$ cat src/rtl/mem_pkg.sv
// Shared types and default constants for the wait-state memory responder.
package mem_pkg;

  typedef enum logic [1:0] {
    S_IDLE = 2'd0,
    S_WAIT = 2'd1,
    S_RESP = 2'd2
  } state_t;

  localparam int DEF_ADDR_W      = 8;
  localparam int DEF_DATA_W      = 16;
  localparam int DEF_WAIT_CYCLES = 1;

endpackage

$ cat src/rtl/mem_array.sv
// Single-port word storage: synchronous write, combinational read, no reset.
module mem_array #(
  parameter int ADDR_W = 8,
  parameter int DATA_W = 16
) (
  input  logic              clk,
  input  logic              we,
  input  logic [ADDR_W-1:0] addr,
  input  logic [DATA_W-1:0] wdata,
  output logic [DATA_W-1:0] rdata
);

  logic [DATA_W-1:0] mem [2**ADDR_W];

  always_ff @(posedge clk) begin
    if (we) mem[addr] <= wdata;
  end

  assign rdata = mem[addr];

endmodule

$ cat src/rtl/mem_responder.sv
// Request/response memory slave with WAIT_CYCLES wait states per access.
// Optional preload port enabled by defining MEM_RESPONDER_LOAD_EN.
//
// state  | meaning
// S_IDLE | ready for a request (or a preload write)
// S_WAIT | counting wait states for the captured request
// S_RESP | response held until rsp_ready
module mem_responder
  import mem_pkg::*;
#(
  parameter int ADDR_W      = DEF_ADDR_W,
  parameter int DATA_W      = DEF_DATA_W,
  parameter int WAIT_CYCLES = DEF_WAIT_CYCLES
) (
  input  logic              clk,
  input  logic              rst_n,
  input  logic              req_valid,
  input  logic              req_we,
  input  logic [ADDR_W-1:0] req_addr,
  input  logic [DATA_W-1:0] req_wdata,
  output logic              req_ready,
  output logic              rsp_valid,
  input  logic              rsp_ready,
`ifdef MEM_RESPONDER_LOAD_EN
  input  logic              load_we,
  input  logic [ADDR_W-1:0] load_addr,
  input  logic [DATA_W-1:0] load_wdata,
`endif
  output logic [DATA_W-1:0] rsp_rdata,
  output logic              rsp_we
);

  localparam logic [3:0] WAIT_LOAD = (WAIT_CYCLES > 0) ? 4'(WAIT_CYCLES - 1) : 4'd0;

  state_t            state, state_nxt;
  logic [3:0]        cnt, cnt_nxt;
  logic              cap_we, cap_we_nxt;
  logic [ADDR_W-1:0] cap_addr, cap_addr_nxt;
  logic [DATA_W-1:0] cap_wdata, cap_wdata_nxt;
  logic [DATA_W-1:0] rsp_rdata_nxt;
  logic              rsp_we_nxt;
  logic              accept;
  logic              load_go;
  logic              mem_we;
  logic [ADDR_W-1:0] mem_addr;
  logic [DATA_W-1:0] mem_wdata;
  logic [DATA_W-1:0] mem_rdata;

`ifdef MEM_RESPONDER_LOAD_EN
  assign load_go   = load_we && (state == S_IDLE);
  assign req_ready = (state == S_IDLE) && !load_we;
`else
  assign load_go   = 1'b0;
  assign req_ready = (state == S_IDLE);
`endif

  assign accept    = req_valid && req_ready;
  assign rsp_valid = (state == S_RESP);

  // Memory port mux kept apart from the FSM so the read path has no feedback.
  always_comb begin
    mem_we    = 1'b0;
    mem_addr  = cap_addr;
    mem_wdata = cap_wdata;
    if (state == S_IDLE) begin
      if (load_go) begin
`ifdef MEM_RESPONDER_LOAD_EN
        mem_we    = 1'b1;
        mem_addr  = load_addr;
        mem_wdata = load_wdata;
`endif
      end else begin
        mem_addr  = req_addr;
        mem_wdata = req_wdata;
        mem_we    = accept && req_we && (WAIT_CYCLES == 0);
      end
    end else if (state == S_WAIT) begin
      mem_we = cap_we && (cnt == 4'd0);
    end
  end

  always_comb begin
    state_nxt     = state;
    cnt_nxt       = cnt;
    cap_we_nxt    = cap_we;
    cap_addr_nxt  = cap_addr;
    cap_wdata_nxt = cap_wdata;
    rsp_rdata_nxt = rsp_rdata;
    rsp_we_nxt    = rsp_we;
    case (state)
      S_IDLE: begin
        if (accept) begin
          cap_we_nxt    = req_we;
          cap_addr_nxt  = req_addr;
          cap_wdata_nxt = req_wdata;
          if (WAIT_CYCLES == 0) begin
            state_nxt     = S_RESP;
            rsp_we_nxt    = req_we;
            rsp_rdata_nxt = req_we ? '0 : mem_rdata;
          end else begin
            state_nxt = S_WAIT;
            cnt_nxt   = WAIT_LOAD;
          end
        end
      end
      S_WAIT: begin
        if (cnt == 4'd0) begin
          state_nxt     = S_RESP;
          rsp_we_nxt    = cap_we;
          rsp_rdata_nxt = cap_we ? '0 : mem_rdata;
        end else begin
          cnt_nxt = cnt - 4'd1;
        end
      end
      S_RESP: begin
        if (rsp_ready) state_nxt = S_IDLE;
      end
      default: state_nxt = S_IDLE;
    endcase
  end

  always_ff @(posedge clk) begin
    if (!rst_n) begin
      state     <= S_IDLE;
      cnt       <= 4'd0;
      cap_we    <= 1'b0;
      cap_addr  <= '0;
      cap_wdata <= '0;
      rsp_rdata <= '0;
      rsp_we    <= 1'b0;
    end else begin
      state     <= state_nxt;
      cnt       <= cnt_nxt;
      cap_we    <= cap_we_nxt;
      cap_addr  <= cap_addr_nxt;
      cap_wdata <= cap_wdata_nxt;
      rsp_rdata <= rsp_rdata_nxt;
      rsp_we    <= rsp_we_nxt;
    end
  end

  // A reset edge must never commit an in-flight write.
  mem_array #(
    .ADDR_W(ADDR_W),
    .DATA_W(DATA_W)
  ) u_mem (
    .clk  (clk),
    .we   (mem_we && rst_n),
    .addr (mem_addr),
    .wdata(mem_wdata),
    .rdata(mem_rdata)
  );

endmodule

$ cat config.mk
export PLATFORM = asap7
export DESIGN_NAME = mem_responder
export DESIGN_NICKNAME = d
export VERILOG_FILES = /design/src/rtl/mem_pkg.sv /design/src/rtl/mem_array.sv /design/src/rtl/mem_responder.sv
export SDC_FILE = /design/constraint.sdc
export NUM_CORES = 2
export LEC_CHECK = 0
export ABC_CLOCK_PERIOD_IN_PS = 427
export BUFFER_PORTS_ARGS = -buffer_cell BUFx2_ASAP7_75t_R
export CAP_MARGIN = 25
export CORE_MARGIN = 0.5
export CORE_UTILIZATION = 60
export CORNER = TC
export CTS_BUF_LIST = BUFx16f_ASAP7_75t_R
export DETAILED_ROUTE_END_ITERATION = 8
export PLACE_DENSITY_LB_ADDON = 0.2
export SYNTH_ARGS = -nofsm -noshare
export SYNTH_HDL_FRONTEND = slang
export SYNTH_SLANG_ARGS = --single-unit
$ cat constraint.sdc
# times in ps, capacitances in fF
create_clock -name clk -period 427 [get_ports clk]
set_input_delay 42.7 -clock clk [delete_from_list [all_inputs] [get_ports clk]]
set_output_delay 42.7 -clock clk [all_outputs]
set_load 0.5 [all_outputs]
$ cat asap7_excerpts/config.mk
# Some lines of asap7/config.mk
# A value set with ?= is a default, which the design's own settings replace.
export DONT_USE_CELLS          = *x1p*_ASAP7* *xp*_ASAP7*
export DONT_USE_CELLS          += SDF* ICG*
export IO_PLACER_H             ?= M4
export IO_PLACER_V             ?= M5
export MIN_ROUTING_LAYER       ?= M2
export MIN_CLK_ROUTING_LAYER   ?= M4
export MAX_ROUTING_LAYER       ?= M7
$ cat asap7_excerpts/tech.lef
# Some lines of asap7/lef/asap7_tech_1x_201209.lef
LAYER M1
  TYPE ROUTING ;
  DIRECTION VERTICAL ;
  PITCH 0.036 ;
  WIDTH 0.018 ;
END M1
LAYER M2
  TYPE ROUTING ;
  DIRECTION HORIZONTAL ;
  WIDTH 0.018 ;
  PITCH 0.045 0.036 ;
END M2
LAYER M3
  TYPE ROUTING ;
  DIRECTION VERTICAL ;
  PITCH 0.036 ;
  WIDTH 0.018 ;
END M3
LAYER M4
  TYPE ROUTING ;
  DIRECTION HORIZONTAL ;
  PITCH 0.048 ;
  WIDTH 0.024 ;
END M4
LAYER M5
  TYPE ROUTING ;
  DIRECTION VERTICAL ;
  PITCH 0.048 ;
  WIDTH 0.024 ;
END M5
LAYER M6
  TYPE ROUTING ;
  DIRECTION HORIZONTAL ;
  PITCH 0.064 ;
  WIDTH 0.032 ;
END M6
LAYER M7
  TYPE ROUTING ;
  DIRECTION VERTICAL ;
  PITCH 0.064 ;
  WIDTH 0.032 ;
  TYPE ROUTING ;
  DIRECTION VERTICAL ;
END M7
# Some lines of asap7/lef/asap7sc7p5t_28_R_1x_220121a.lef
SITE asap7sc7p5t
  CLASS CORE ;
  SIZE 0.054 BY 0.270 ;
END asap7sc7p5t
$ cat asap7_excerpts/setRC.tcl
# Some lines of asap7/setRC.tcl
# kohm/um and fF/um, for estimates until the routed wires are extracted.
set_layer_rc -layer M2 -resistance 4.62311E-02 -capacitance 1.84542E-01
set_layer_rc -layer M3 -resistance 3.63251E-02 -capacitance 1.53955E-01
set_layer_rc -layer M4 -resistance 2.03083E-02 -capacitance 1.89434E-01
set_layer_rc -layer M5 -resistance 1.93005E-02 -capacitance 1.71593E-01
set_layer_rc -layer M6 -resistance 1.18619E-02 -capacitance 1.76146E-01
set_layer_rc -layer M7 -resistance 1.25311E-02 -capacitance 1.47030E-01
set_wire_rc -signal -resistance 3.23151E-02 -capacitance 1.73323E-01
set_wire_rc -clock -resistance 5.13971E-02 -capacitance 1.44549E-01
$ cat asap7_excerpts/cells.lib
/* Parts of the Liberty data used for synthesis and timing (excerpt, values as in the source). It
   holds, for a selection of cell families, the type with the most total area after synthesis. Some
   cells of the worst setup path after synthesis are included. Some of that path's arcs have their
   delay table, with only the index points near the path's slews and loads. Where several tables fit
   an arc's edges, the slowest sets its delay; tables that set no delay on this path are left out.
   Further tables are examples, with their first few index points only. Units and nominal
   conditions, the same in each file, are given once. Other cells, attributes and tables are
   omitted. */
/* asap7/lib/NLDM/asap7sc7p5t_AO_RVT_TT_nldm_211120.lib.gz */
library (asap7sc7p5t_AO_RVT_TT_nldm_211120) {
  delay_model : table_lookup;
  capacitive_load_unit (1,ff);
  leakage_power_unit : "1pW";
  time_unit : "1ps";
  voltage_unit : "1V";
  input_threshold_pct_fall : 50;
  input_threshold_pct_rise : 50;
  nom_temperature : 25;
  nom_voltage : 0.7;
  output_threshold_pct_fall : 50;
  output_threshold_pct_rise : 50;
  slew_lower_threshold_pct_fall : 10;
  slew_lower_threshold_pct_rise : 10;
  slew_upper_threshold_pct_fall : 90;
  slew_upper_threshold_pct_rise : 90;
  operating_conditions (PVT_0P7V_25C) {
    process : 1;
    temperature : 25;
    voltage : 0.7;
  }
  cell (AO21x1_ASAP7_75t_R) {
    area : 0.08748;
    leakage_power () {
      value : 121.333;
    }
    pin (Y) {
      direction : output;
      function : "(A1 * A2) + (B)";
      max_capacitance : 46.08;
    }
    pin (A1) {
      direction : input;
      capacitance : 0.556025;
    }
    pin (A2) {
      direction : input;
      capacitance : 0.57002;
    }
    pin (B) {
      direction : input;
      capacitance : 0.570737;
    }
  }
}
/* asap7/lib/NLDM/asap7sc7p5t_INVBUF_RVT_TT_nldm_220122.lib.gz */
library (asap7sc7p5t_INVBUF_RVT_TT_nldm_211120) {
  lu_table_template (delay_template_7x7_x1) {
    variable_1 : input_net_transition;
    variable_2 : total_output_net_capacitance;
  }
  cell (BUFx3_ASAP7_75t_R) {
    area : 0.08748;
    pin (Y) {
      direction : output;
      function : "A";
      max_capacitance : 92.16;
      timing () {
        related_pin : "A";
        timing_sense : positive_unate;
        timing_type : combinational;
        cell_fall (delay_template_7x7_x1) {
          index_1 ("5, 10");
          index_2 ("2.88, 5.76");
          values ( \
            "18.8667, 22.6254", \
            "20.5664, 24.3236" \
          );
        }
      }
    }
    pin (A) {
      direction : input;
      capacitance : 0.62959;
    }
  }
  cell (INVx2_ASAP7_75t_R) {
    area : 0.05832;
    pin (Y) {
      direction : output;
      function : "!A";
      max_capacitance : 92.16;
      timing () {
        related_pin : "A";
        timing_sense : negative_unate;
        timing_type : combinational;
        cell_fall (delay_template_7x7_x1) {
          index_1 ("20, 40");
          index_2 ("1.44, 2.88");
          values ( \
            "9.59509, 12.9774", \
            "12.5998, 17.2747" \
          );
        }
      }
    }
    pin (A) {
      direction : input;
      capacitance : 1.19281;
    }
  }
}
/* asap7/lib/NLDM/asap7sc7p5t_OA_RVT_TT_nldm_211120.lib.gz */
library (asap7sc7p5t_OA_RVT_TT_nldm_211120) {
  lu_table_template (delay_template_7x7_x1) {
    variable_1 : input_net_transition;
    variable_2 : total_output_net_capacitance;
  }
  cell (OAI22x1_ASAP7_75t_R) {
    area : 0.1458;
    pin (Y) {
      direction : output;
      function : "(!A1 * !A2) + (!B1 * !B2)";
      max_capacitance : 46.08;
      timing () {
        related_pin : "B2";
        timing_sense : negative_unate;
        timing_type : combinational;
        when : "(A1 * A2 * !B1)";
        cell_rise (delay_template_7x7_x1) {
          index_1 ("10, 20");
          index_2 ("0.72, 1.44");
          values ( \
            "13.6319, 16.5151", \
            "16.9102, 19.8147" \
          );
        }
      }
    }
    pin (A1) {
      direction : input;
      capacitance : 1.07027;
    }
    pin (A2) {
      direction : input;
      capacitance : 1.2082;
    }
    pin (B1) {
      direction : input;
      capacitance : 0.978748;
    }
    pin (B2) {
      direction : input;
      capacitance : 1.12179;
    }
  }
}
/* asap7/lib/NLDM/asap7sc7p5t_SEQ_RVT_TT_nldm_220123.lib */
library (asap7sc7p5t_SEQ_RVT_TT_nldm_220123) {
  power_lut_template (passive_power_template_7x1) {
    variable_1 : input_transition_time;
  }
  cell (DFFHQNx1_ASAP7_75t_R) {
    area : 0.2916;
    leakage_power () {
      value : 229.737;
    }
    pin (QN) {
      direction : output;
      function : "IQN";
      max_capacitance : 46.08;
    }
    pin (CLK) {
      direction : input;
      capacitance : 0.474736;
      internal_power () {
        when : "(!D * !QN)";
        fall_power (passive_power_template_7x1) {
          index_1 ("5, 10");
          values ( \
            "0.573837, 0.570405" \
          );
        }
      }
    }
    pin (D) {
      direction : input;
      capacitance : 0.558822;
    }
    ff (IQN,IQNN) {
      clocked_on : "CLK";
      next_state : "!D";
    }
  }
}
/* asap7/lib/NLDM/asap7sc7p5t_SIMPLE_RVT_TT_nldm_211120.lib.gz */
library (asap7sc7p5t_SIMPLE_RVT_TT_nldm_211120) {
  lu_table_template (delay_template_7x7_x1) {
    variable_1 : input_net_transition;
    variable_2 : total_output_net_capacitance;
  }
  cell (AND4x1_ASAP7_75t_R) {
    area : 0.10206;
    pin (Y) {
      direction : output;
      function : "(A * B * C * D)";
      max_capacitance : 46.08;
      timing () {
        related_pin : "D";
        timing_sense : positive_unate;
        timing_type : combinational;
        cell_fall (delay_template_7x7_x1) {
          index_1 ("5, 10");
          index_2 ("0.72, 1.44");
          values ( \
            "15.9667, 18.724", \
            "17.7459, 20.509" \
          );
        }
      }
    }
    pin (A) {
      direction : input;
      capacitance : 0.59462;
    }
    pin (B) {
      direction : input;
      capacitance : 0.552521;
    }
    pin (C) {
      direction : input;
      capacitance : 0.549304;
    }
    pin (D) {
      direction : input;
      capacitance : 0.567779;
    }
  }
  cell (NAND2x2_ASAP7_75t_R) {
    area : 0.1458;
    pin (Y) {
      direction : output;
      function : "(!A) + (!B)";
      max_capacitance : 92.16;
      timing () {
        related_pin : "A";
        timing_sense : negative_unate;
        timing_type : combinational;
        cell_rise (delay_template_7x7_x1) {
          index_1 ("40, 80");
          index_2 ("2.88, 5.76");
          values ( \
            "25.2834, 32.0861", \
            "34.6813, 43.8463" \
          );
        }
      }
    }
    pin (A) {
      direction : input;
      capacitance : 1.92205;
    }
    pin (B) {
      direction : input;
      capacitance : 2.03952;
    }
  }
  cell (NOR2x1_ASAP7_75t_R) {
    area : 0.08748;
    leakage_power () {
      value : 82.0628;
    }
    pin (Y) {
      direction : output;
      function : "(!A * !B)";
      max_capacitance : 46.08;
    }
    pin (A) {
      direction : input;
      capacitance : 1.00136;
    }
    pin (B) {
      direction : input;
      capacitance : 1.01718;
    }
  }
  cell (OR3x1_ASAP7_75t_R) {
    area : 0.08748;
    pin (Y) {
      direction : output;
      function : "(A) + (B) + (C)";
      max_capacitance : 46.08;
      timing () {
        related_pin : "C";
        timing_sense : positive_unate;
        timing_type : combinational;
        cell_fall (delay_template_7x7_x1) {
          index_1 ("5, 10, 20");
          index_2 ("0.72, 1.44, 2.88");
          values ( \
            "27.9606, 31.5357, 37.4773", \
            "29.074, 32.6708, 38.621", \
            "31.1625, 34.7543, 40.6799" \
          );
        }
      }
    }
    pin (A) {
      direction : input;
      capacitance : 0.591509;
    }
    pin (B) {
      direction : input;
      capacitance : 0.553062;
    }
    pin (C) {
      direction : input;
      capacitance : 0.553348;
    }
  }
}
Word-level counts from Yosys, hierarchy flattened
Memory sizes are Yosys's and may differ from the RTL's. Index checks and enable logic that the tools add are counted.

Flip-flop bits (word level): 48. Latch bits: 0. Bits in writable memories: 4096. ROM bits: 0. Output and inout port bits: 19. Word-level logic and storage cells: 39. Memories kept: 1.

Memory list: u_mem.mem (depth 256, width 16, rd ports 1, clocked after memory_dff 0, wr ports 1, line mem_array.sv:13) `logic [DATA_W-1:0] mem [2**ADDR_W];`.

$add $sub $neg: 1. Multiply operators: 0. Divide/modulo/power cells: 0. $lt $le $gt $ge: 0. Equal/unequal tests: 6. Shift operators: 0. Mux-type cells: 14. Bitwise gates (word level): 0. Reduce and logical (&&, ||, !) cells: 10.

Operators with widths (number): $mux W16 (2); $mux W4 (2); $mux W8 (1); $pmux W4 S2 (1); $mux W2 (3); $ne A2 B1 Y1 const B (3); $pmux W2 S3 (1); $reduce_and A3 Y1 (2); $logic_not A4 Y1 (1); $mux W1 (4); $reduce_and A2 Y1 (2); $sub A4 B1 Y4 const B (1); $logic_and A1 B1 Y1 (3); $eq A2 B1 Y1 const B (1); $eq A2 B2 Y1 const B (1); $logic_not A2 Y1 (1); $ne A2 B2 Y1 const B (1); $reduce_bool A2 Y1 (1).

Depth between registers and ports, before layout
Depth in word-level cells: 7. Mapped depth: 14. Gate-level depth less buffers: 11.

Modules after synthesis
A second synthesis with hierarchy kept.

Cells, all modules: 22012. Area, all modules: 2755.270 um2.

Modules (own cells, without submodules): mem_array (instances 1, cells each 21743, area an instance 2721.124 um2); mem_responder (instances 1, cells each 269, area an instance 34.146 um2).

Worst setup path after synthesis
Ideal clock, no wire load.

Path kind: register to register. From: register state[1]. To: register rsp_rdata[3]. Setup time: 21.4 ps. Arrival: 382.0 ps. Data required time: 405.6 ps. Setup slack: 23.6 ps. Cell stages (with the launch flop): 15. Path buffers: 3. Cells stage by stage: DFFHQNx1 NAND2x2 INVx2 OR3x1 AND2x2 BUFx3 BUFx2 BUFx2 OA22x2 AO21x1 AND4x1 OA22x2 AO21x1 AND4x1 OAI22x1.

Word-level cells in the longest chain between the ends: 4. Elaborated cells on any way between the ends: 6. Classes of those cells: eq/ne: 1; mux: 2; reduce/logical: 2; memory: 1.

RTL lines: start, declared (line mem_responder.sv:35) `state_t state, state_nxt;`; start signal, assigned (line mem_responder.sv:132) `state <= state_nxt;`; $logic_not A2 Y1 (line mem_responder.sv:65) `if (state == S_IDLE) begin`; $mux W8 (line mem_responder.sv:65); $mem_v2 Z256 W16; $mux W16 (line mem_responder.sv:110) `rsp_rdata_nxt = cap_we ? '0 : mem_rdata;`; end signal, assigned (line mem_responder.sv:137) `rsp_rdata <= rsp_rdata_nxt;`; end, declared (line mem_responder.sv:29) `output logic [DATA_W-1:0] rsp_rdata,`.

Parallel ways exist; a longest one is shown, timed or not. A chain may end at the register's enable or synchronous reset.

Final worst setup path
From: register state[1]. To: register rsp_rdata[7].

The elaborated chain is that of the path after synthesis.

The excerpt's cells in the synthesized netlist
Cells by type: DFFHQNx1 (number 4144, area of all instances 1208.390 um2); AO21x1 (number 4810, area of all instances 420.779 um2); NOR2x1 (number 4165, area of all instances 364.354 um2); BUFx3 (number 363, area of all instances 31.755 um2); AND4x1 (number 275, area of all instances 28.066 um2); OR3x1 (number 34, area of all instances 2.974 um2); OAI22x1 (number 16, area of all instances 2.333 um2); NAND2x2 (number 1, area of all instances 0.146 um2); INVx2 (number 2, area of all instances 0.117 um2); other types (19) (number 4454, area of all instances 531.120 um2); all cells (number 18264, area of all instances 2590.035 um2).

Worst setup path after synthesis, arc by arc
Ideal clock, no wire load.

Path kind: register to register. Clock arrival at the launching flip-flop: 0.0 ps.

Arc by arc: DFFHQNx1 (pins CLK to QN, edges rise to fall, slew at the input 0.0 ps, load capacitance 4.12 fF, cell delay 62.5 ps); NAND2x2 (pins A to Y, edges fall to rise, slew at the input 42.8 ps, load capacitance 3.48 fF, cell delay 27.4 ps); INVx2 (pins A to Y, edges rise to fall, slew at the input 29.4 ps, load capacitance 2.85 fF, cell delay 14.9 ps); OR3x1 (pins C to Y, edges fall to fall, slew at the input 16.2 ps, load capacitance 0.53 fF, cell delay 29.4 ps); AND2x2 (pins B to Y, edges fall to fall, slew at the input 11.4 ps, load capacitance 1.16 fF, cell delay 20.6 ps); BUFx3 (pins A to Y, edges fall to fall, slew at the input 9.1 ps, load capacitance 5.44 fF, cell delay 23.6 ps); BUFx2 (pins A to Y, edges fall to fall, slew at the input 16.8 ps, load capacitance 5.34 fF, cell delay 30.1 ps); BUFx2 (pins A to Y, edges fall to fall, slew at the input 22.4 ps, load capacitance 5.85 fF, cell delay 33.0 ps); OA22x2 (pins A2 to Y, edges fall to fall, slew at the input 24.1 ps, load capacitance 0.57 fF, cell delay 28.3 ps); AO21x1 (pins A2 to Y, edges fall to fall, slew at the input 9.3 ps, load capacitance 0.54 fF, cell delay 19.3 ps); AND4x1 (pins C to Y, edges fall to fall, slew at the input 8.9 ps, load capacitance 0.50 fF, cell delay 16.1 ps); OA22x2 (pins B1 to Y, edges fall to fall, slew at the input 7.2 ps, load capacitance 0.55 fF, cell delay 24.4 ps); AO21x1 (pins A1 to Y, edges fall to fall, slew at the input 9.1 ps, load capacitance 0.55 fF, cell delay 20.2 ps); AND4x1 (pins D to Y, edges fall to fall, slew at the input 8.9 ps, load capacitance 1.11 fF, cell delay 18.8 ps); OAI22x1 (pins B2 to Y, edges fall to rise, slew at the input 11.0 ps, load capacitance 0.56 fF, cell delay 13.3 ps).

Arrival: 382.0 ps. Data required time: 405.6 ps. Setup slack: 23.6 ps.

==> summary.txt <==
Nets = 18.41k
WL/cell = 3.454 microns
Tightest Pin Transition = 245.7 ps
Pwr per Cell Area = 9018 mW/mm^2
Finished Cell Area = 0.002766 sq mm
gr usage total = 16.87%
Worst Setup End Kind = register
FMAX = 1994 MHz
M3 Wirelength = 31480 microns
critical path startpoint = state[1]
clock slew at reported path FFs = 18 ps
simple-gate share of the synthesized area = 16.63%
TritonCTS clock tree = built
first-pass GRT wire length = 93490 microns
Slew Limit Fails = 0
max-cap violations = 0
unrepaired setup endpoints after global routing = true
Die ar. = 0.004449 sq mm
post-synth cell types = 28
CTS Buf Count = 215
post-route ant nets = 0
skew final = 16.93 ps
leak pwr = 2727 nW
sw frac = 28.06%
post-route clock period utilization = 117.4%
Clock Power Share = 31.5%
Worst slew margin = 23.23%
Longest Clk Path Bufs = 4
Comb power frac = 21.0%
final hold vios = 0
CTS H-tree depth = 4
DRC Markers = 0
complex-gate fraction of the synthesized area = 30.30%
final setup vio count = 3351
M4 wire len = 9450 microns
failing checks = negative setup slack
WL final = 66600 microns
worst-skew pair later-pin latency = 129 ps
Worst EP arrival = 602 ps
worst hold path type = in -> reg
Syn Nets = 18.29k
yosys warns = 1
chip width = 66.70 microns
synthesized flop and latch total = 4144
share of layout cells above drive strength 1 = 27.42%
critical path class = reg -> reg
Final Critical Period = 501.4 ps
Starting Density = 60.17%
RD Place Congestion = 0.6082
Clock Sinks = 4144
worst hold slack = 33.37 ps
DR vias = 173.8k
core area = 0.004305 sq mm
synthesized cell area = 0.002590 sq mm
post-synthesis xor/xnor area fraction = 0.006192%
switching power = 0.007000 W
syn_area_per_cell = 0.1418 sq um
number of I/O port buffers = 47
Reg-to-Reg Start = state[1]
Inst Count DP = 18.56k
Non-Filler Instances = 19.28k
critical path launch point type = register
drt pass-1 iters = 6
Seq pwr share = 47.5%
Adder-Cell Fraction of Synth Area = 0%
status = finished, violations left
CP required = 527 ps
placed cell area = 0.002626 sq mm
post-place setup slack = -90.15 ps
largest family of logic cells by synthesized area = compound AO/OA/AOI/OAI gates
clock root buffer = BUFx16f
P_int = 0.01794 W
via/cell ratio = 9.017
Synth Instances = 18.26k
grt ovf = 0
initial DRC count = 4914
Syn-to-layout area delta = 6.809%
setup ws final = -74.44 ps
vias in the first global route = 146.6k
post-synthesis sequential area ratio = 46.66%
maximum vdd drop = 0.005356 V
largest net degree at the start of global routing = 68
# rows = 243
Ports = 48
# diodes = 0
hold path startpoint = req_wdata[1]
M2 WL = 23930 microns
worst-path fanout max = 31
hpwl dp = 44550 microns
core occupancy in the finished layout = 64.26%
Die Ht = 66.70 microns
-- critical path: stages, from the launching register on --
cell,delay [ps]
DFFHQNx1,62
NAND2x2,26
INVx3,14
OR3x1,30
OA21x2,25
BUFx6f,24
BUFx6f,25
BUFx4f,46
OA22x2,37
AO21x1,21
AND4x1,20
OA22x2,34
AO21x2,35
AND4x1,24
OAI22x1,14
-- Yosys cell counts, drive strengths merged --
library cell / n / share of area, %
AND3: 9 / 0.031
XNOR2: 1 / 0.0062
AO21: 5190 / 18
OAI22: 16 / 0.090
OA22: 2176 / 12
AND4: 275 / 1.1
NAND2: 53 / 0.18
DFFHQN: 4144 / 47
AND2: 5 / 0.017
BUF: 1905 / 6.4
AOI21: 2 / 0.0090
NOR2: 4357 / 15
INV: 33 / 0.057
OR3: 35 / 0.12
OA211: 26 / 0.12
OA21: 23 / 0.091
OR2: 14 / 0.047
-- final timing paths --
kind                                     end  slack (ps)  cells past startpoint
worst max register to register  rsp_rdata[7]         -74                     14
worst min register to register  rsp_rdata[9]          53                      1
worst max-delay path            rsp_rdata[7]         -74                     14
worst min-delay path            cap_wdata[1]          33                      7
-- placed cells by master (no fill, tap or decap), types with 2 or more instances in the layout --
cell type and count:
AO21x1 4769, DFFHQNx1 4144, NOR2x1 4123, OA22x2 2176, BUFx6f 761, BUFx3 620
AO21x2 421, AND4x1 252, NOR2x2 234, BUFx16f 231, BUFx2 179, BUFx12f 134
INVx2 85, INVx1 72, NAND2x1 51, BUFx10 45, BUFx4f 35, OR3x1 27
OA211x2 26, INVx3 25, OA21x2 23, AND4x2 23, OAI22x1 16, BUFx4 16
OR2x2 14, OR3x2 9, AND3x1 7, BUFx24 6, INVx8 4, AND2x2 3
INVx5 3, NAND2x2 2, AOI21x1 2, INVx6 2
-- power by group through the flow --
stage	registers, W	logic [W]	clock network, W
2_1_floorplan	0.0122	0.00373	0
3_3_place_gp	0.0122	0.00495	0
3_5_place_dp	0.0122	0.00496	0
4_1_cts	0.0119	0.00514	0.00783
5_1_grt	0.0118	0.00537	0.00814
6_report	0.0118	0.00525	0.00786
-- stage by stage --
step | power (W) | setup TNS (ps)
after global placement | 0.01718 | -73603
after detailed placement | 0.01719 | -75715
final | 0.02495 | -68463
after CTS | 0.02483 | -32364
after global routing | 0.02533 | -91461
after floorplan | 0.01594 | 0
-- cell type report --
cell class	instances	area (sq um)
clock buffer	227	72.81
clock inverter	160	10.50
fill	20780	1538
inverter	33	1.487
multi-input combinational	12180	1219
sequential	4144	1208
tap	731	21.32
timing repair buffer	1801	232.4
-- cell families (layout without fill, tap and decap cells) --
family | after synthesis | count (layout)
AOI/OAI and AO/OA | 7433 | 7433
xor gates and xnor gates | 1 | 1
buffers and inverters | 1938 | 2221
DFF | 4144 | 4144
and+or+nand+nor | 4748 | 4749
-- sequential cells by signal, summed over array words and instances (netlist names) --
signal and cells:
u_mem.mem 4096, cap_wdata 16, rsp_rdata 16, cap_addr 8, cnt 4, state 2
cap_we 1, rsp_we 1
-- what timing repair did --
action / CTS / global route
resized for setup: 370 / 192
setup buffers: 75 / 47
hold endpoints to repair: 309 / 0
endpoints found under the setup margin: 3467 / 3870
pin swaps: 88 / 67
cloned: 39 / 44
hold buffers: 130 / 0
-- layer usage --
layer	vias to the layer above	share of wire [%]	GRT usage, %
M1	63500	-	-
M2	96990	36	41.35
M3	12510	47	33.70
M4	834	14	4.595
M5	14	2.6	2.944
M6	0	0.014	0
M7	-	0	0
Note: power is estimated with default switching activity, not from simulation.
